<file path="src/rtl/quad_decoder_multi_pkg.sv">
// ---------------------------------------------------------------------------
// quad_decoder_multi_pkg
//   Shared definitions for the multi-channel quadrature decoder:
//   decode-mode encodings, forward/reverse {A,B} state-pair constants,
//   the step classification type and helper functions, default widths
//   and the SPI field offsets used by the command decoder.
// ---------------------------------------------------------------------------
package quad_decoder_multi_pkg;

  // Counts per quadrature cycle
  localparam int DECODE_X1 = 1;
  localparam int DECODE_X2 = 2;
  localparam int DECODE_X4 = 4;

  localparam int NUM_CH_DEFAULT    = 7;
  localparam int CNT_WIDTH_DEFAULT = 32;

  // Field offsets inside the C_SET_QUAD_COUNTS / C_READ_INTERUPTS payloads
  localparam int QUAD_VALUE_LSB = 0;
  localparam int QUAD_CH_LSB    = 32;
  localparam int QUAD_INTR_LSB  = 0;

  // {prev,cur} pairs of the forward sequence 00->10->11->01->00
  localparam logic [3:0] FWD_00_10 = 4'b00_10;
  localparam logic [3:0] FWD_10_11 = 4'b10_11;
  localparam logic [3:0] FWD_11_01 = 4'b11_01;
  localparam logic [3:0] FWD_01_00 = 4'b01_00;
  // Reverse sequence pairs
  localparam logic [3:0] REV_10_00 = 4'b10_00;
  localparam logic [3:0] REV_11_10 = 4'b11_10;
  localparam logic [3:0] REV_01_11 = 4'b01_11;
  localparam logic [3:0] REV_00_01 = 4'b00_01;

  typedef enum logic [1:0] {
    STEP_NONE,
    STEP_UP,
    STEP_DOWN,
    STEP_ILLEGAL
  } step_e;

  function automatic int clog2(input int value);
    int result;
    int v;
    result = 0;
    v = value - 1;
    while (v > 0) begin
      result = result + 1;
      v = v >> 1;
    end
    return result;
  endfunction

  // Both bits changing at once cannot be ordered, so it is illegal
  function automatic step_e classifyStep(input logic [1:0] prevAb,
                                         input logic [1:0] curAb);
    step_e kind;
    case ({prevAb, curAb})
      FWD_00_10, FWD_10_11, FWD_11_01, FWD_01_00: kind = STEP_UP;
      REV_10_00, REV_11_10, REV_01_11, REV_00_01: kind = STEP_DOWN;
      default: kind = (prevAb == curAb) ? STEP_NONE : STEP_ILLEGAL;
    endcase
    return kind;
  endfunction

endpackage

</file>
<file path="src/rtl/quad_decoder_multi_if.sv">
// ---------------------------------------------------------------------------
// quad_decoder_multi_if
//   Host-side bus of the decoder: count load and compare writes from the
//   SPI command decoder, the interrupt clear mask, and the status/count
//   read-back.
//   master : SPI command decoder side (drives ld/cmp/clr, reads status)
//   slave  : decoder side
// ---------------------------------------------------------------------------
interface quad_decoder_multi_if #(
  parameter int NUM_CH    = 7,
  parameter int CNT_WIDTH = 32
);
  import quad_decoder_multi_pkg::*;

  localparam int CH_W = (NUM_CH > 1) ? clog2(NUM_CH) : 1;

  logic                        ld_valid;
  logic [CH_W-1:0]             ld_ch;
  logic [CNT_WIDTH-1:0]        ld_value;
  logic                        cmp_valid;
  logic [CH_W-1:0]             cmp_ch;
  logic [CNT_WIDTH-1:0]        cmp_value;
  logic [NUM_CH-1:0]           intr_clr;
  logic [NUM_CH*CNT_WIDTH-1:0] count_flat;
  logic [NUM_CH-1:0]           dir;
  logic [NUM_CH-1:0]           err;
  logic [NUM_CH-1:0]           intr_pend;
  logic                        intrpt_out;

  modport master (
    output ld_valid, ld_ch, ld_value, cmp_valid, cmp_ch, cmp_value, intr_clr,
    input  count_flat, dir, err, intr_pend, intrpt_out
  );

  modport slave (
    input  ld_valid, ld_ch, ld_value, cmp_valid, cmp_ch, cmp_value, intr_clr,
    output count_flat, dir, err, intr_pend, intrpt_out
  );

endinterface

</file>
<file path="src/rtl/quad_decoder_multi_chan.sv">
// ---------------------------------------------------------------------------
// quad_decoder_multi_chan
//   One decoder channel: two-flop synchroniser, run-length glitch filter,
//   x1/x2/x4 decode, wrapping up/down count, compare-match flag and sticky
//   illegal-transition flag.
//   clk, resetn          : clock, async active-low reset
//   quad_a_i, quad_b_i   : raw asynchronous A/B pins
//   ld_en_i, ld_value_i  : load strobe already qualified for this channel
//   cmp_en_i, cmp_value_i: compare write already qualified for this channel
//   clr_i                : clears pend_o and err_o
//   count_o, dir_o, err_o, pend_o : registered channel state
// ---------------------------------------------------------------------------
module quad_decoder_multi_chan
  import quad_decoder_multi_pkg::*;
#(
  parameter int CNT_WIDTH   = CNT_WIDTH_DEFAULT,
  parameter int FILTER_LEN  = 4,
  parameter int DECODE_MODE = DECODE_X4
) (
  input  logic                 clk,
  input  logic                 resetn,
  input  logic                 quad_a_i,
  input  logic                 quad_b_i,
  input  logic                 ld_en_i,
  input  logic [CNT_WIDTH-1:0] ld_value_i,
  input  logic                 cmp_en_i,
  input  logic [CNT_WIDTH-1:0] cmp_value_i,
  input  logic                 clr_i,
  output logic [CNT_WIDTH-1:0] count_o,
  output logic                 dir_o,
  output logic                 err_o,
  output logic                 pend_o
);

  localparam int RUN_W = (clog2(FILTER_LEN + 1) > 0) ? clog2(FILTER_LEN + 1) : 1;
  localparam logic [RUN_W-1:0] RUN_FULL = RUN_W'(FILTER_LEN);
  localparam logic [RUN_W-1:0] RUN_ONE  = RUN_W'(1);

  logic [1:0]           sync1_q, sync2_q;
  logic [1:0]           syncVld_q;
  logic [1:0]           cand_q, cand_d;
  logic [RUN_W-1:0]     run_q, run_d;
  logic [1:0]           filt_q, filt_d;
  logic                 filtVld_q, filtVld_d;
  logic [1:0]           last_q;
  logic                 lastVld_q;
  logic [CNT_WIDTH-1:0] count_q, count_d;
  logic [CNT_WIDTH-1:0] cmp_q, cmp_d;
  logic                 dir_q, dir_d;
  logic                 err_q, err_d;
  logic                 pend_q, pend_d;

  step_e                stepKind;
  logic                 stepEn;
  logic [CNT_WIDTH-1:0] stepVal;

  // Filter: syncVld_q marks when sync2_q holds real pin data rather than
  // its reset value, so the filter never accepts a fake 00 after reset.
  // run_q==0 means no candidate yet; the filtered level is replaced once
  // the candidate has been seen FILTER_LEN times in a row.
  always_comb begin
    cand_d    = cand_q;
    run_d     = run_q;
    filt_d    = filt_q;
    filtVld_d = filtVld_q;
    if (syncVld_q[1]) begin
      if ((sync2_q == cand_q) && (run_q != '0)) begin
        if (run_q != RUN_FULL) begin
          run_d = run_q + RUN_ONE;
        end
      end else begin
        cand_d = sync2_q;
        run_d  = RUN_ONE;
      end
      if (run_d == RUN_FULL) begin
        filt_d    = cand_d;
        filtVld_d = 1'b1;
      end
    end
  end

  // Decode compares the filtered level with its one-cycle-old copy; the
  // very first accepted level has no valid predecessor and only seeds it.
  always_comb begin
    stepKind = STEP_NONE;
    stepEn   = 1'b0;
    if (filtVld_q && lastVld_q) begin
      stepKind = classifyStep(last_q, filt_q);
    end
    if ((stepKind == STEP_UP) || (stepKind == STEP_DOWN)) begin
      if (DECODE_MODE == DECODE_X1) begin
        stepEn = !last_q[1] && filt_q[1];
      end else if (DECODE_MODE == DECODE_X2) begin
        stepEn = last_q[1] != filt_q[1];
      end else begin
        stepEn = 1'b1;
      end
    end
    stepVal = (stepKind == STEP_UP) ? count_q + 1'b1 : count_q - 1'b1;
  end

  // A load wins over a coinciding step; the overridden step neither moves
  // dir nor can raise a compare match. A new match wins over a clear.
  always_comb begin
    count_d = count_q;
    dir_d   = dir_q;
    if (ld_en_i) begin
      count_d = ld_value_i;
    end else if (stepEn) begin
      count_d = stepVal;
      dir_d   = (stepKind == STEP_UP);
    end
    pend_d = (pend_q && !clr_i) || (stepEn && !ld_en_i && (stepVal == cmp_q));
    err_d  = (err_q && !clr_i) || (stepKind == STEP_ILLEGAL);
    cmp_d  = cmp_en_i ? cmp_value_i : cmp_q;
  end

  // All channel state; compare register resets to all-ones
  always_ff @(posedge clk or negedge resetn) begin
    if (!resetn) begin
      sync1_q   <= '0;
      sync2_q   <= '0;
      syncVld_q <= '0;
      cand_q    <= '0;
      run_q     <= '0;
      filt_q    <= '0;
      filtVld_q <= 1'b0;
      last_q    <= '0;
      lastVld_q <= 1'b0;
      count_q   <= '0;
      cmp_q     <= '1;
      dir_q     <= 1'b0;
      err_q     <= 1'b0;
      pend_q    <= 1'b0;
    end else begin
      sync1_q   <= {quad_a_i, quad_b_i};
      sync2_q   <= sync1_q;
      syncVld_q <= {syncVld_q[0], 1'b1};
      cand_q    <= cand_d;
      run_q     <= run_d;
      filt_q    <= filt_d;
      filtVld_q <= filtVld_d;
      last_q    <= filt_q;
      lastVld_q <= filtVld_q;
      count_q   <= count_d;
      cmp_q     <= cmp_d;
      dir_q     <= dir_d;
      err_q     <= err_d;
      pend_q    <= pend_d;
    end
  end

  assign count_o = count_q;
  assign dir_o   = dir_q;
  assign err_o   = err_q;
  assign pend_o  = pend_q;

endmodule

</file>
<file path="src/rtl/quad_decoder_multi.sv">
// ---------------------------------------------------------------------------
// quad_decoder_multi
//   N-channel quadrature decoder between the slot pins and the SPI command
//   decoder. Holds only the ld/cmp channel demux, count packing and the
//   registered interrupt OR; all per-channel logic lives in
//   quad_decoder_multi_chan.
//   clk, resetn    : 100 MHz clock, async active-low reset
//   quad_a, quad_b : raw asynchronous A/B pins, one per channel
//   bus            : host bus (ld/cmp/clr in, counts and flags out)
// ---------------------------------------------------------------------------
module quad_decoder_multi
  import quad_decoder_multi_pkg::*;
#(
  parameter int NUM_CH      = NUM_CH_DEFAULT,
  parameter int CNT_WIDTH   = CNT_WIDTH_DEFAULT,
  parameter int FILTER_LEN  = 4,
  parameter int DECODE_MODE = DECODE_X4
) (
  input  logic              clk,
  input  logic              resetn,
  input  logic [NUM_CH-1:0] quad_a,
  input  logic [NUM_CH-1:0] quad_b,
  quad_decoder_multi_if.slave bus
);

  localparam int CH_W = (NUM_CH > 1) ? clog2(NUM_CH) : 1;

  logic [NUM_CH-1:0][CNT_WIDTH-1:0] countW;
  logic [NUM_CH-1:0]                dirW;
  logic [NUM_CH-1:0]                errW;
  logic [NUM_CH-1:0]                pendW;
  logic                             intrpt_q;

  // Channel indices >= NUM_CH never match any instance, so such loads
  // and compare writes are dropped.
  genvar n;
  generate
    for (n = 0; n < NUM_CH; n++) begin : g_chan
      quad_decoder_multi_chan #(
        .CNT_WIDTH  (CNT_WIDTH),
        .FILTER_LEN (FILTER_LEN),
        .DECODE_MODE(DECODE_MODE)
      ) u_chan (
        .clk        (clk),
        .resetn     (resetn),
        .quad_a_i   (quad_a[n]),
        .quad_b_i   (quad_b[n]),
        .ld_en_i    (bus.ld_valid && (bus.ld_ch == CH_W'(n))),
        .ld_value_i (bus.ld_value),
        .cmp_en_i   (bus.cmp_valid && (bus.cmp_ch == CH_W'(n))),
        .cmp_value_i(bus.cmp_value),
        .clr_i      (bus.intr_clr[n]),
        .count_o    (countW[n]),
        .dir_o      (dirW[n]),
        .err_o      (errW[n]),
        .pend_o     (pendW[n])
      );
    end
  endgenerate

  // Interrupt line follows the OR of pending flags one cycle later
  always_ff @(posedge clk or negedge resetn) begin
    if (!resetn) begin
      intrpt_q <= 1'b0;
    end else begin
      intrpt_q <= |pendW;
    end
  end

  assign bus.count_flat = countW;
  assign bus.dir        = dirW;
  assign bus.err        = errW;
  assign bus.intr_pend  = pendW;
  assign bus.intrpt_out = intrpt_q;

endmodule

</file>
<file path="src/flat_wrapper.sv">
// flat-port wrapper written by rule: the top's interface ports become plain ports
module quad_decoder_multi_flat import quad_decoder_multi_pkg::*;
#(
  parameter int NUM_CH      = NUM_CH_DEFAULT,
  parameter int CNT_WIDTH   = CNT_WIDTH_DEFAULT,
  parameter int FILTER_LEN  = 4,
  parameter int DECODE_MODE = DECODE_X4
)
  (clk, resetn, quad_a, quad_b, bus_ld_valid, bus_ld_ch, bus_ld_value, bus_cmp_valid, bus_cmp_ch, bus_cmp_value, bus_intr_clr, bus_count_flat, bus_dir, bus_err, bus_intr_pend, bus_intrpt_out);
  quad_decoder_multi_if #(.NUM_CH(NUM_CH), .CNT_WIDTH(CNT_WIDTH)) bus_i ();
  input  logic clk;
  input  logic resetn;
  input  logic [NUM_CH-1:0] quad_a;
  input  logic [NUM_CH-1:0] quad_b;
  input wire logic [$bits(bus_i.ld_valid)-1:0] bus_ld_valid;
  input wire logic [$bits(bus_i.ld_ch)-1:0] bus_ld_ch;
  input wire logic [$bits(bus_i.ld_value)-1:0] bus_ld_value;
  input wire logic [$bits(bus_i.cmp_valid)-1:0] bus_cmp_valid;
  input wire logic [$bits(bus_i.cmp_ch)-1:0] bus_cmp_ch;
  input wire logic [$bits(bus_i.cmp_value)-1:0] bus_cmp_value;
  input wire logic [$bits(bus_i.intr_clr)-1:0] bus_intr_clr;
  output wire logic [$bits(bus_i.count_flat)-1:0] bus_count_flat;
  output wire logic [$bits(bus_i.dir)-1:0] bus_dir;
  output wire logic [$bits(bus_i.err)-1:0] bus_err;
  output wire logic [$bits(bus_i.intr_pend)-1:0] bus_intr_pend;
  output wire logic [$bits(bus_i.intrpt_out)-1:0] bus_intrpt_out;
  assign bus_i.ld_valid = bus_ld_valid;
  assign bus_i.ld_ch = bus_ld_ch;
  assign bus_i.ld_value = bus_ld_value;
  assign bus_i.cmp_valid = bus_cmp_valid;
  assign bus_i.cmp_ch = bus_cmp_ch;
  assign bus_i.cmp_value = bus_cmp_value;
  assign bus_i.intr_clr = bus_intr_clr;
  assign bus_count_flat = bus_i.count_flat;
  assign bus_dir = bus_i.dir;
  assign bus_err = bus_i.err;
  assign bus_intr_pend = bus_i.intr_pend;
  assign bus_intrpt_out = bus_i.intrpt_out;
  quad_decoder_multi #(.NUM_CH(NUM_CH), .CNT_WIDTH(CNT_WIDTH), .FILTER_LEN(FILTER_LEN), .DECODE_MODE(DECODE_MODE)) u_core (.clk(clk), .resetn(resetn), .quad_a(quad_a), .quad_b(quad_b), .bus(bus_i));
endmodule
</file>
<file path="config.mk">
export PLATFORM = asap7
export DESIGN_NAME = quad_decoder_multi_flat
export DESIGN_NICKNAME = d
export VERILOG_FILES = /design/src/rtl/quad_decoder_multi_pkg.sv /design/src/rtl/quad_decoder_multi_if.sv /design/src/rtl/quad_decoder_multi_chan.sv /design/src/rtl/quad_decoder_multi.sv /design/src/flat_wrapper.sv
export SDC_FILE = /design/constraint.sdc
export NUM_CORES = 1
export LEC_CHECK = 0
export ABC_CLOCK_PERIOD_IN_PS = 950
export BUFFER_PORTS_ARGS = -buffer_cell BUFx2_ASAP7_75t_R
export CAP_MARGIN = 10
export CORE_UTILIZATION = 35
export CORNER = WC
export DETAILED_ROUTE_END_ITERATION = 12
export PLACE_DENSITY = 0.53
export SYNTH_ARGS = -nofsm -noshare
export SYNTH_HDL_FRONTEND = slang
export SYNTH_SLANG_ARGS = --single-unit
</file>
<file path="constraint.sdc">
# times in ps, capacitances in fF
create_clock -name clk -period 950 [get_ports clk]
set_clock_uncertainty 5 [all_clocks]
set_input_delay 47.5 -clock clk [delete_from_list [all_inputs] [get_ports clk]]
set_output_delay 47.5 -clock clk [all_outputs]
set_load 2 [all_outputs]
</file>
Word-level counts from Yosys, hierarchy flattened:

Cells that the tools add are included.
W data, S select, Z words.

* input port bits: 95
* word-level logic and storage cells: 464
* register bits: 589
* output and inout port bits: 246

* reduce and logical (&&, ||, !) cells: 136
* mux-type cells: 77
* eq/ne operators: 124
* add/subtract/negate cells: 21
* bitwise gates (word level): 7

Operator list (number)
* $mux W32: 21
* $add A32 B1 Y32 const B: 7
* $eq A32 B32 Y1: 7
* $sub A32 B1 Y32 const B: 7
* $eq A4 B4 Y1 const B: 28
* $mux W3: 21
* $eq A4 B3 Y1 const B: 14
* $logic_and A1 B1 Y1: 56
* $reduce_or A4 Y1: 14
* $mux W2: 21
* $eq A3 B3 Y1 const B: 13
* $eq A2 B2 Y1: 14
* $eq A2 B2 Y1 const B: 14
* $eq A4 B1 Y1 const B: 7
* $eq A4 B2 Y1 const B: 7
* $pmux W2 S2: 7
* $reduce_and A2 Y1: 14
* $add A3 B1 Y3 const B: 7
* $logic_or A1 B1 Y1: 21
* $ne A3 B3 Y1 const B: 7
* $reduce_bool A3 Y1: 7
* $eq A2 B1 Y1 const B: 7
* $logic_not A1 Y1: 14
* $reduce_bool A2 Y1: 7
* 6 further kinds: 23

Logic depth before layout (Yosys ltp):

Gate-level depths: netlist of the first run.

* depth in word-level cells: 10
* gate-level depth with buffers: 20
* mapped depth without buffers: 15

By module:

Synthesis of the first run repeated with hierarchy kept, for this count alone.

* cell total of the unflattened synthesis: 5666
* area, all modules: 745.271 um2

Modules (own cells, without submodules)
* quad_decoder_multi_chan at u_core.g_chan[3].u_chan ...: times used 4, sequential area each 31.843 um2, cells each 849, area an instance 110.677 um2
* quad_decoder_multi_chan at u_core.g_chan[1].u_chan ...: times used 2, sequential area each 31.843 um2, cells each 749, area an instance 100.223 um2
* quad_decoder_multi_chan at u_core.g_chan[0].u_chan: times used 1, sequential area each 31.843 um2, cells each 745, area an instance 99.640 um2
* quad_decoder_multi: times used 1, sequential area each 0.379 um2, cells each 27, area an instance 2.479 um2

Least setup slack after synthesis of the first run:

Ideal clock, no wire load.

* path type: register -> register
* from: reg u_core.g_chan[0].u_chan.filt_q[0]
* to: reg u_core.g_chan[0].u_chan.pend_q
* stages on the path, launching flop included: 20
* arrival time: 1031.9 ps
* setup slack: -119.9 ps
* cell sequence: DFFASRHQNx1 -> XNOR2x1 -> AND3x4 -> INVx3 -> BUFx4f -> BUFx2 -> BUFx3 -> FAx1 -> OR5x1 -> OR4x1 -> OAI22x1 -> AO21x2 -> XNOR2x2 -> XNOR2x2 -> AND2x2 -> AND5x1 -> AND5x1 -> AND5x1 -> AO32x1 -> BUFx3

* longest elaborated chain between the ends: 10

RTL lines
* start, declared: RTL line quad_decoder_multi_chan.sv:43 `logic [1:0] filt_q, filt_d;`
* start signal, assigned: RTL line quad_decoder_multi_chan.sv:141 `filt_q <= filt_d;`
* $eq A4 B4 Y1 (tied with other cells): RTL line quad_decoder_multi_pkg.sv:57 `case ({prevAb, curAb})`
* $reduce_or A4 Y1 / $mux W2 (equally long branches): RTL line quad_decoder_multi_pkg.sv:57, quad_decoder_multi_pkg.sv:60
* $pmux W2 S2 *: RTL line quad_decoder_multi_pkg.sv:57
* $mux W2 *: RTL line quad_decoder_multi_chan.sv:87 `if (filtVld_q && lastVld_q) begin`
* parallel branches: the longest is 4 deep, another holds $mux W32
* $logic_and A1 B1 Y1 *: RTL line quad_decoder_multi_chan.sv:113 `pend_d = (pend_q && !clr_i) || (stepEn && !ld_en_i && (stepVal == cmp_q));`
* $logic_or A1 B1 Y1 *: RTL line quad_decoder_multi_chan.sv:113
* net u_core.g_chan[0].u_chan.pend_d: RTL line quad_decoder_multi_chan.sv:51 `logic pend_q, pend_d;`
* end signal, assigned: RTL line quad_decoder_multi_chan.sv:149 `pend_q <= pend_d;`
* end, declared: RTL line quad_decoder_multi_chan.sv:51

Mark *: on every way through the listed nets, which the timed path passes.
A chain may end at the register's enable or synchronous reset.

Final worst setup path of the first run:

* from: reg u_core.g_chan[3].u_chan.last_q[0]
* to: reg u_core.g_chan[3].u_chan.pend_q

* longest elaborated chain between the ends: 10

RTL lines
* start, declared: RTL line quad_decoder_multi_chan.sv:45 `logic [1:0] last_q;`
* start signal, assigned: RTL line quad_decoder_multi_chan.sv:143 `last_q <= filt_q;`
* $eq A4 B4 Y1 (tied with other cells): RTL line quad_decoder_multi_pkg.sv:57
* $reduce_or A4 Y1 / $mux W2 (equally long branches): RTL line quad_decoder_multi_pkg.sv:57, quad_decoder_multi_pkg.sv:60
* $pmux W2 S2 *: RTL line quad_decoder_multi_pkg.sv:57
* $mux W2 *: RTL line quad_decoder_multi_chan.sv:87
* parallel branches: the longest is 4 deep, another holds $mux W32
* $logic_and A1 B1 Y1 *: RTL line quad_decoder_multi_chan.sv:113
* $logic_or A1 B1 Y1 *: RTL line quad_decoder_multi_chan.sv:113
* net u_core.g_chan[3].u_chan.pend_d: RTL line quad_decoder_multi_chan.sv:51
* end signal, assigned: RTL line quad_decoder_multi_chan.sv:149
* end, declared: RTL line quad_decoder_multi_chan.sv:51

Marked as above.

==> qor.csv, run 1 <==
metric,value,unit
post-synthesis register bit count,577,
CP required,1032,ps
placed instance area,709,µm²
"commonest non-fill, non-tap cell in the layout",AO21x1,
"commonest non-fill, non-tap cells in the layout","AO21x1 (660), XNOR2x2 (613), TIEHIx1 (578)",
Power Density,6790,mW/mm²
fin crit period,938,ps
register area,219,µm²
DRC viols,0,
GPL Wtd Cong,0.610,
clock buffer depth,3,
Die ar.,0.00209,mm²
slowest CP cell,DFFASRHQNx1,
"Hold Vio Cnt, Final",0,
multi-input logic area,399,µm²
row count,161,
Inst Count DP,6044,
wire length of the first global-routing pass,31200,µm
Num CTS Buffers,39,
Final ANT Viol Nets,0,
routed wl M3,10800,µm
Post-Route WL,22900,µm
I/O pins,341,
count of cell types in the netlist,54,
CP max stage delay,110,ps
Die Y,45.8,µm
Synth area leader,DFFASRHQNx1,
CP Class,flop to flop,
die width,45.8,µm
router iterations before antenna repair,5,
Routed WL per cell,3.68,µm
share of cells above drive strength 1,33.8,%
Worst-Margin Slew,302,ps
slew margin rel.,5.51,%
share of synthesized flip-flops with an asynchronous set or reset,100,%
"setup slack, reg-to-reg",12,ps
vias in the first global route,43653,
Initial Util,35.3,%
Syn Area/Cell,0.133,µm²
final period utilization,98.7,%
status,"finished, final reports clean",
"Slew Viols, Final",0,
Max Clk Rate,1070,MHz
Area Overhead vs Synth,10.3,%
Main synth FF type,DFFASRHQNx1,
instance count on the critical path,14,
worst-path maximum fanout,48,
Starting DRT DRC Count,1358,
CP bufs+invs,3,
number of max-cap violations,0,
Filler Cells Inserted,9533,
largest net degree at the start of global routing,74,
Netlist Area Pre-Place,670,µm²
Worst IR Drop VDD,0.00318,V
reg2reg path depth,14,
Worst-path clk slew,23,ps
diode count,0,
Yosys Warn Count,1,
Hold WC Path Type,input pin to flop,
final core occ,38.9,%
Yosys top cell area share,32.6,%
gr usage total,12.5,%
M4 WL,2910,µm
Clock Root Buffer,BUFx16f,
type of origin of the critical path,flop,
Pleak,7270,nW
hold depth,2,
Port Buffers,340,
crit end category,flop,
CP Cell Sequence,XNOR2x1 -> OR3x2 -> INVx3 -> BUFx3 -> AO221x1 -> OA22x2 -> OA21x2 -> OAI22x1 -> XNOR2x2 -> XNOR2x2 -> OR5x1 -> OR5x1 -> OAI22x1 -> BUFx2,
M2 wire length,8720,µm
Synth Instances,5043,
Area contributors post-synth,"DFFASRHQNx1 (33%), XNOR2x2 (15%), AO21x1 (8.6%), NOR2x1 (4.5%), BUFx2 (4.2%)",
DP HPWL,16200,µm
# setup viols final,0,
Top Family by Delay on Critical Path,compound AO/OA/AOI/OAI gates,
Num Clock Sinks,577,
via count,54010,
worst skew pair latency,123,ps
sequential area share after synthesis,32.6,%
Pwr Total,5.02,mW
Finished Cell Area,740,µm²
Non-Filler Instances,6231,
CP arrival,1020,ps
Layout Nets,5901,
overflow left after global routing,0,
core area,0.00190,mm²
CTS tree,done,
Via density,8.67,
H-tree depth,2,
timing repair:
item / CTS / global route
endpoints found under the hold margin: 260 / 0
setup buffers: 0 / 2
hold buffers: 115 / 0
setup endpoints to repair: 0 / 1
logic make-up after synthesis:
family	synth area share [%]
AOI/OAI and AO/OA	19.2
other	0.00653
and+or+nand+nor	22.5
adders and majority gates	0.213
xor gates and xnor gates	17.6
DFF	32.6
buffers and inverters	7.81
area by class of cell:
| class | count | share of cell area [%] |
|---|---|---|
| sequential | 577 | 29.6 |
| tie | 578 | 3.42 |
| clock buffer | 50 | 2.55 |
| timing repair buffer | 558 | 5.68 |
| multi-input combinational | 3587 | 54.0 |
| tap | 403 | 1.59 |
| inverter | 458 | 2.74 |
| clock inverter | 20 | 0.455 |
registers in the layout, indices dropped and copies added, names as in the netlist, 2 cells and up:
name / count
u_core.g_chan.u_chan.run_q: 21
u_core.g_chan.u_chan.count_o: 224
u_core.g_chan.u_chan.dir_o: 7
u_core.g_chan.u_chan.filt_q: 14
u_core.g_chan.u_chan.lastVld_q: 7
u_core.g_chan.u_chan.err_o: 7
u_core.g_chan.u_chan.pend_o: 7
u_core.g_chan.u_chan.sync2_q: 14
u_core.g_chan.u_chan.cmp_q: 224
u_core.g_chan.u_chan.last_q: 14
u_core.g_chan.u_chan.sync1_q: 14
u_core.g_chan.u_chan.syncVld_q: 2
u_core.g_chan.u_chan.cand_q: 14
u_core.g_chan.u_chan.filtVld_q: 7
layer usage:
| layer | vias up | GRT usage, % | share of wire [%] |
|---|---|---|---|
| M7 | - | 0 | 0 |
| M6 | 0 | 0 | 0 |
| M5 | 4 | 1.72 | 2.0 |
| M4 | 372 | 4.16 | 13 |
| M3 | 3915 | 24.8 | 47 |
| M2 | 31526 | 30.6 | 38 |
| M1 | 18193 | - | - |
per-stage QoR:
| step | setup slack (ps) | setup TNS, ps | hold slack [ps] |
|---|---|---|---|
| floorplan | -45.3 | -143 | -0.342 |
| global placement | 36.6 | 0 | 49.2 |
| detailed placement | 32.6 | 0 | 49.4 |
| CTS | 20.7 | 0 | 0.149 |
| global route | -0.603 | -0.603 | 5.84 |
| finish | 12.0 | 0 | 7.52 |
power by group:
part	switching [mW]	leakage (nW)	internal, mW
Combinational	1.49	5440	1.76
Clock	0.237	457	0.362
Sequential	0.377	1380	0.791
worst paths after layout:
check / from / to
hold / removal: bus_ld_value[23] / u_core.g_chan[1].u_chan.count_o[23]
min in group asynchronous: resetn / u_core.g_chan[4].u_chan.count_o[13]
max in group asynchronous: resetn / u_core.g_chan[3].u_chan.cmp_q[8]
hold reg to reg: u_core.g_chan[6].u_chan.sync1_q[0] / u_core.g_chan[6].u_chan.sync2_q[0]
setup / recovery: u_core.g_chan[3].u_chan.last_q[0] / u_core.g_chan[3].u_chan.pend_o
setup reg to reg: u_core.g_chan[3].u_chan.last_q[0] / u_core.g_chan[3].u_chan.pend_o
cells in the mapped netlist (3+ instances only):
cell and number:
XNOR2x2 613, AOI221x1 3, OR3x1 125, DFFASRHQNx1 577, AND3x1 152, XOR2x2 106, NOR2x1 343, OR2x2 42
AO21x1 660, BUFx12f 4, AO32x1 82, AO33x2 5, OA22x2 13, AO22x1 14, AOI21x1 46, BUFx3 27
NAND2x1 208, XNOR2x1 12, OR5x1 69, OA21x2 158, AND2x2 249, FAx1 7, OR4x1 90, AO31x2 8
OAI21x1 79, NAND3x1 15, BUFx6f 3, AND5x1 74, OA211x2 108, AND4x1 217, NOR3x1 6, AOI22x1 25
INVx1 453, BUFx2 382, AO221x1 9, BUFx4f 4, OA33x2 4, OA31x2 12, OAI22x1 15
worst register-to-register path, delay by kind of cell (launching register included):
family / cells / stage delay, ps
xor+xnor: 3 / 168
simple gates: 3 / 206
compound gates: 5 / 262
flops: 1 / 110
buf+inv: 3 / 153
Power figures use the tool's default switching activity.
==> inputs of run 2 (changes only) <==
--- a/config.mk
+++ b/config.mk
@@ -5,13 +5,13 @@
 export SDC_FILE = /design/constraint.sdc
 export NUM_CORES = 1
 export LEC_CHECK = 0
-export ABC_CLOCK_PERIOD_IN_PS = 950
+export ABC_CLOCK_PERIOD_IN_PS = 910
 export BUFFER_PORTS_ARGS = -buffer_cell BUFx2_ASAP7_75t_R
 export CAP_MARGIN = 10
 export CORE_UTILIZATION = 35
 export CORNER = WC
 export DETAILED_ROUTE_END_ITERATION = 12
-export PLACE_DENSITY = 0.53
+export PLACE_DENSITY = 0.51
 export SYNTH_ARGS = -nofsm -noshare
 export SYNTH_HDL_FRONTEND = slang
 export SYNTH_SLANG_ARGS = --single-unit
==> constraint.sdc (replaced) <==
# times in ps, capacitances in fF
create_clock -name clk -period 910 [get_ports clk]
set_clock_uncertainty 5 [all_clocks]
set_input_delay 45.5 -clock clk [delete_from_list [all_inputs] [get_ports clk]]
set_output_delay 45.5 -clock clk [all_outputs]
set_load 2 [all_outputs]
==> run 2 against run 1 <==
Effect of this change:
- core utilization up 0.21 points
- hold slack improved by 1.5 ps
- count of clock-buffer cells in the layout up 1
- critical path type unchanged
- final cell count increased by 0.69%
- sequential share of layout area fell by 0.16 points
- power rose by 5.1%
- flip-flop and latch count did not move
- wire length increased by 1.1%
- design area rose by 0.53%
- via count increased by 0.63%
==> qor.csv, run 2 (synthesis gave the netlist of run 1 again) <==
metric,value,unit
status,"finished, final reports clean",
Top Usage Layer GRT,M2,
RSZ-0062 raised after global routing,no,
router iterations before antenna repair,5,
Clock Root Buffer,BUFx16f,
"commonest non-fill, non-tap cells in the layout","AO21x1 (659), XNOR2x2 (613), TIEHIx1 (578)",
"Hold Vio Cnt, Final",0,
Pleak,7330,nW
"Slew Viols, Final",0,
Layout Nets,5944,
CP Class,flop to flop,
fin crit period,890,ps
reg2reg path depth,15,
Top Family by Delay on Critical Path,simple AND/OR/NAND/NOR gates,
Final ANT Viol Nets,0,
worst-path maximum fanout,6,
die width,45.8,µm
Num Clock Sinks,577,
slowest CP cell,DFFASRHQNx1,
Worst-path clk slew,24,ps
via count,54351,
Initial Util,35.3,%
crit end category,flop,
Via density,8.66,
M2 Use GR,31.2,%
overflow left after global routing,0,
clock buffer depth,3,
Routed WL per cell,3.69,µm
Area Overhead vs Synth,10.9,%
"setup slack, reg-to-reg",20,ps
row count,161,
H-tree depth,2,
final worst setup slack,20.4,ps
Die Y,45.8,µm
Worst IR Drop VDD,0.00387,V
M3 Use GR,25.9,%
slew margin rel.,10.8,%
CP required,990,ps
largest net degree at the start of global routing,67,
Die ar.,0.00209,mm²
type of origin of the critical path,flop,
Port Buffers,340,
Max Clk Rate,1120,MHz
post-place setup slack,27.3,ps
Worst-Margin Slew,286,ps
gr usage total,12.7,%
CP Cell Sequence,XOR2x2 -> OR3x2 -> INVx3 -> FAx1 -> INVx1 -> OR4x1 -> AO221x1 -> OA22x2 -> OA21x2 -> OAI22x1 -> XNOR2x2 -> XNOR2x2 -> OR5x1 -> OR5x1 -> OAI22x1,
DP HPWL,16400,µm
I/O pins,341,
placed instance area,712,µm²
worst skew pair latency,125,ps
Num CTS Buffers,40,
GPL Wtd Cong,0.616,
CTS tree,done,
hold depth,2,
Filler Cells Inserted,9708,
final period utilization,97.8,%
Hold WC Path Type,input pin to flop,
core area,0.00190,mm²
M4 global-route usage,2.69,%
Min Hold Slack,8.99,ps
CP max stage delay,97,ps
Finished Cell Area,744,µm²
Post-Route WL,23200,µm
# setup viols final,0,
wire length of the first global-routing pass,31700,µm
CP bufs+invs,2,
diode count,0,
share of cells above drive strength 1,34.3,%
DRC viols,0,
vias in the first global route,44527,
"commonest non-fill, non-tap cell in the layout",AO21x1,
final setup TNS,0,ps
instance count on the critical path,15,
Starting DRT DRC Count,1596,
Power Density,7100,mW/mm²
CP arrival,970,ps
number of max-cap violations,0,
## run 2: changes by cell type in the layout (fill, tap and decap cells not counted), moves of 3 or more
cell	before	now
BUFx2	523	562
INVx3	8	4
BUFx5	14	21
INVx4	3	7
CKINVDCx6p67	1	4
BUFx3	17	14
CKINVDCx5p33	5	2
## run 2: what timing repair did
item | CTS | global route
endpoints found under the hold margin | 306 | 6
setup endpoints to repair | 0 | 2
setup buffers | 0 | 2
hold buffers | 119 | 2
## run 2: cell type report
cell class	instances	area, µm²	area share, %
Clock buffer	51	18.9	2.54
Multi-Input combinational cell	3587	399	53.7
Inverter	458	20.3	2.73
Timing Repair Buffer	600	45.4	6.10
Clock inverter	20	3.88	0.522
Tap cell	403	11.8	1.58
Sequential cell	577	219	29.4
Tie cell	578	25.3	3.40
## run 2: power breakdown
part / internal [mW] / switching, mW / total [mW] / leakage, nW
clock: 0.380 / 0.252 / 0.632 / 461
combinational: 1.85 / 1.60 / 3.45 / 5490
sequential: 0.826 / 0.364 / 1.19 / 1380
## run 2: path summary, 6_finish.rpt
check,from,endpoint
worst max-delay path,u_core.g_chan[3].u_chan.filt_q[0],u_core.g_chan[3].u_chan.pend_o
worst min-delay path,bus_ld_value[28],u_core.g_chan[5].u_chan.count_o[28]
worst max register to register,u_core.g_chan[3].u_chan.filt_q[0],u_core.g_chan[3].u_chan.pend_o
worst min register to register,u_core.g_chan[1].u_chan.sync1_q[1],u_core.g_chan[1].u_chan.sync2_q[1]
max in group asynchronous,resetn,u_core.g_chan[2].u_chan.filtVld_q
min in group asynchronous,resetn,u_core.g_chan[5].u_chan.count_o[30]
## run 2: per-stage QoR
step	std cells	total power, mW	utilization [%]
final	6274	5.28	39.2
after detailed placement	6080	4.61	37.5
after global placement	6080	4.61	37.5
after CTS	6270	5.26	39.1
after global routing	6274	5.44	39.2
after floorplan	5620	4.10	-
## run 2: per-layer routing
layer	part of all wire, %	wire length [µm]
M7	0	0
M4	10	2350
M6	0	0
M3	48	11200
M2	39	8980
M5	2.6	606
==> inputs of run 3 (changes only) <==
--- a/config.mk
+++ b/config.mk
@@ -6,8 +6,9 @@
 export NUM_CORES = 1
 export LEC_CHECK = 0
 export ABC_CLOCK_PERIOD_IN_PS = 910
-export BUFFER_PORTS_ARGS = -buffer_cell BUFx2_ASAP7_75t_R
+export BUFFER_PORTS_ARGS = -buffer_cell BUFx4_ASAP7_75t_R
 export CAP_MARGIN = 10
+export CORE_ASPECT_RATIO = 1.25
 export CORE_UTILIZATION = 35
 export CORNER = WC
 export DETAILED_ROUTE_END_ITERATION = 12
==> run 3 against run 2 <==
Effect of this change:
- power increased by 0.97%
- wire length down 0.81%
- worst setup slack worse by 4.2 ps
- core utilization is 0.58 points higher
- flip-flop and latch count unchanged
- via count decreased by 1.5%
- global-route usage down 0.089 points
- sequential power about the same
- first-iteration DRC count decreased by 9.3%
- count of clock-buffer cells in the layout grew 2
- design area grew 1.5%
==> qor.csv, run 3 (synthesis gave the netlist of run 1 again) <==
metric,value,unit
CP Class,flop to flop,
Power Density,7060,mW/mm²
Area Overhead vs Synth,12.6,%
worst skew pair latency,122,ps
I/O pins,341,
CTS tree,done,
Gate power share,66.0,%
"Slew Viols, Final",0,
worst-path maximum fanout,5,
row count,180,
slowest CP cell,DFFASRHQNx1,
M2 wire length,8330,µm
CP max stage delay,109,ps
Net Sw Frac,41.0,%
Post-Route WL,23000,µm
vias in the first global route,44644,
Max Clk Rate,1120,MHz
gr usage total,12.6,%
Via density,8.43,
DP HPWL,16500,µm
type of origin of the critical path,flop,
Pwr Total,5.33,mW
diode count,0,
M4 WL,2080,µm
GPL Wtd Cong,0.610,
slew margin rel.,16.8,%
NetSw,2.19,mW
CP Cell Sequence,XOR2x1 -> OR3x1 -> INVx4 -> FAx1 -> INVx1 -> AO33x2 -> AO22x2 -> OAI22x1 -> AO22x2 -> AO21x1 -> XNOR2x1 -> XNOR2x1 -> OR4x1 -> OR5x1 -> OAI22x1 -> BUFx2,
CP arrival,974,ps
"commonest non-fill, non-tap cell in the layout",AO21x1,
via count,53540,
Pleak,7630,nW
number of max-cap violations,0,
Die Y,50.9,µm
DRC viols,0,
share of power burned in registers,22.4,%
largest net degree at the start of global routing,69,
Layout Nets,5972,
Final ANT Viol Nets,0,
Clock Root Buffer,BUFx16f,
Clock power frac,11.5,%
Worst-path clk slew,23,ps
Finished Cell Area,755,µm²
Num CTS Buffers,38,
fin crit period,894,ps
H-tree depth,2,
RSZ-0062 raised after global routing,yes,
Hold WC Path Type,input pin to flop,
crit end category,flop,
routed wl M3,11900,µm
Filler Cells Inserted,9766,
CP required,990,ps
final period utilization,98.2,%
Die ar.,0.00210,mm²
Routed WL per cell,3.62,µm
Worst-Margin Slew,266,ps
Starting DRT DRC Count,1447,
Worst IR Drop VDD,0.00199,V
# setup viols final,0,
status,"finished, final reports clean",
router iterations before antenna repair,5,
share of cells above drive strength 1,34.6,%
placed instance area,723,µm²
Num Clock Sinks,577,
Port Buffers,340,
clock buffer depth,3,
internal power,3.13,mW
die width,41.1,µm
wire length of the first global-routing pass,31500,µm
overflow left after global routing,0,
Initial Util,35.3,%
core area,0.00190,mm²
"Hold Vio Cnt, Final",0,
"commonest non-fill, non-tap cells in the layout","AO21x1 (660), XNOR2x2 (613), TIEHIx1 (578)",
run 3: cell count changes in the layout (fill, tap and decap cells not counted), moves of 2 or more:
cell	delta
BUFx4	+339
BUFx2	-308
INVx3	+6
CKINVDCx6p67	-4
BUFx3	+3
BUFx5	-3
CKINVDCx8	-2
INVx5	-2
run 3: per-layer routing:
metal | global-route usage, % | up-vias | share of wire (%)
M4 | 2.70 | 386 | 9.1
M6 | 0 | 2 | 0
M3 | 27.6 | 3192 | 52
M1 | - | 18329 | -
M5 | 2.36 | 2 | 2.9
M2 | 28.4 | 31629 | 36
M7 | 0 | - | 0.0043
run 3: what timing repair did:
action	CTS	global route
setup buffers	0	10
setup endpoints to repair	0	3
hold buffers	143	0
hold endpoints to repair	436	0
run 3: power groups by stage:
stage,Combinational (mW),Clock (mW),Sequential [mW]
after floorplan,3.13,0,0.975
after global routing,3.65,0.639,1.21
after detailed placement,3.48,0,1.20
after CTS,3.50,0.620,1.19
after global placement,3.48,0,1.20
final,3.52,0.615,1.20
run 3: path summary, 6_finish.rpt:
check / to / cells past startpoint / slack (ps) / startpoint
min: u_core.g_chan[2].u_chan.count_o[11] / 3 / 15 / bus_ld_value[11]
max in group asynchronous: u_core.g_chan[6].u_chan.cmp_q[3] / 5 / 641 / resetn
min in group asynchronous: u_core.g_chan[2].u_chan.cmp_q[24] / 4 / 31 / resetn
max reg2reg: u_core.g_chan[2].u_chan.pend_o / 16 / 16 / u_core.g_chan[2].u_chan.last_q[1]
max: u_core.g_chan[2].u_chan.pend_o / 16 / 16 / u_core.g_chan[2].u_chan.last_q[1]
min reg2reg: u_core.g_chan[3].u_chan.sync2_q[1] / 1 / 57 / u_core.g_chan[3].u_chan.sync1_q[1]
run 3: critical path: cells and delay by family (launching register included):
family | cells | cell delay (ps)
fa+ha+maj | 1 | 40
simple gates | 3 | 195
flops | 1 | 109
compound gates | 6 | 269
buf+inv | 3 | 99
xor+xnor | 3 | 137
run 3: area by class of cell:
cell class	instances	area [µm²]	share of cell area, %
clock buffers	53	19.2	2.54
multi-input cells	3587	399	52.9
tie cells	578	25.3	3.35
repair buffers	630	57.4	7.60
clock inverters	16	1.63	0.216
inverters	458	20.3	2.69
flip-flops and latches	577	219	29.0
well taps	451	13.2	1.74
run 3: through the flow:
stage / util (%) / instances / hold WS [ps] / setup WS [ps] / setup TNS, ps
final: 39.7 / 6350 / 14.7 / 16.3 / 0
after global routing: 39.7 / 6350 / 6.08 / -3.89 / -4.65
after CTS: 39.7 / 6340 / 0.308 / 13.1 / 0
after detailed placement: 38.0 / 6128 / 59.1 / 20.9 / 0
after global placement: 38.0 / 6128 / 59.0 / 29.1 / 0
after floorplan: - / 5620 / -2.34 / -85.3 / -419
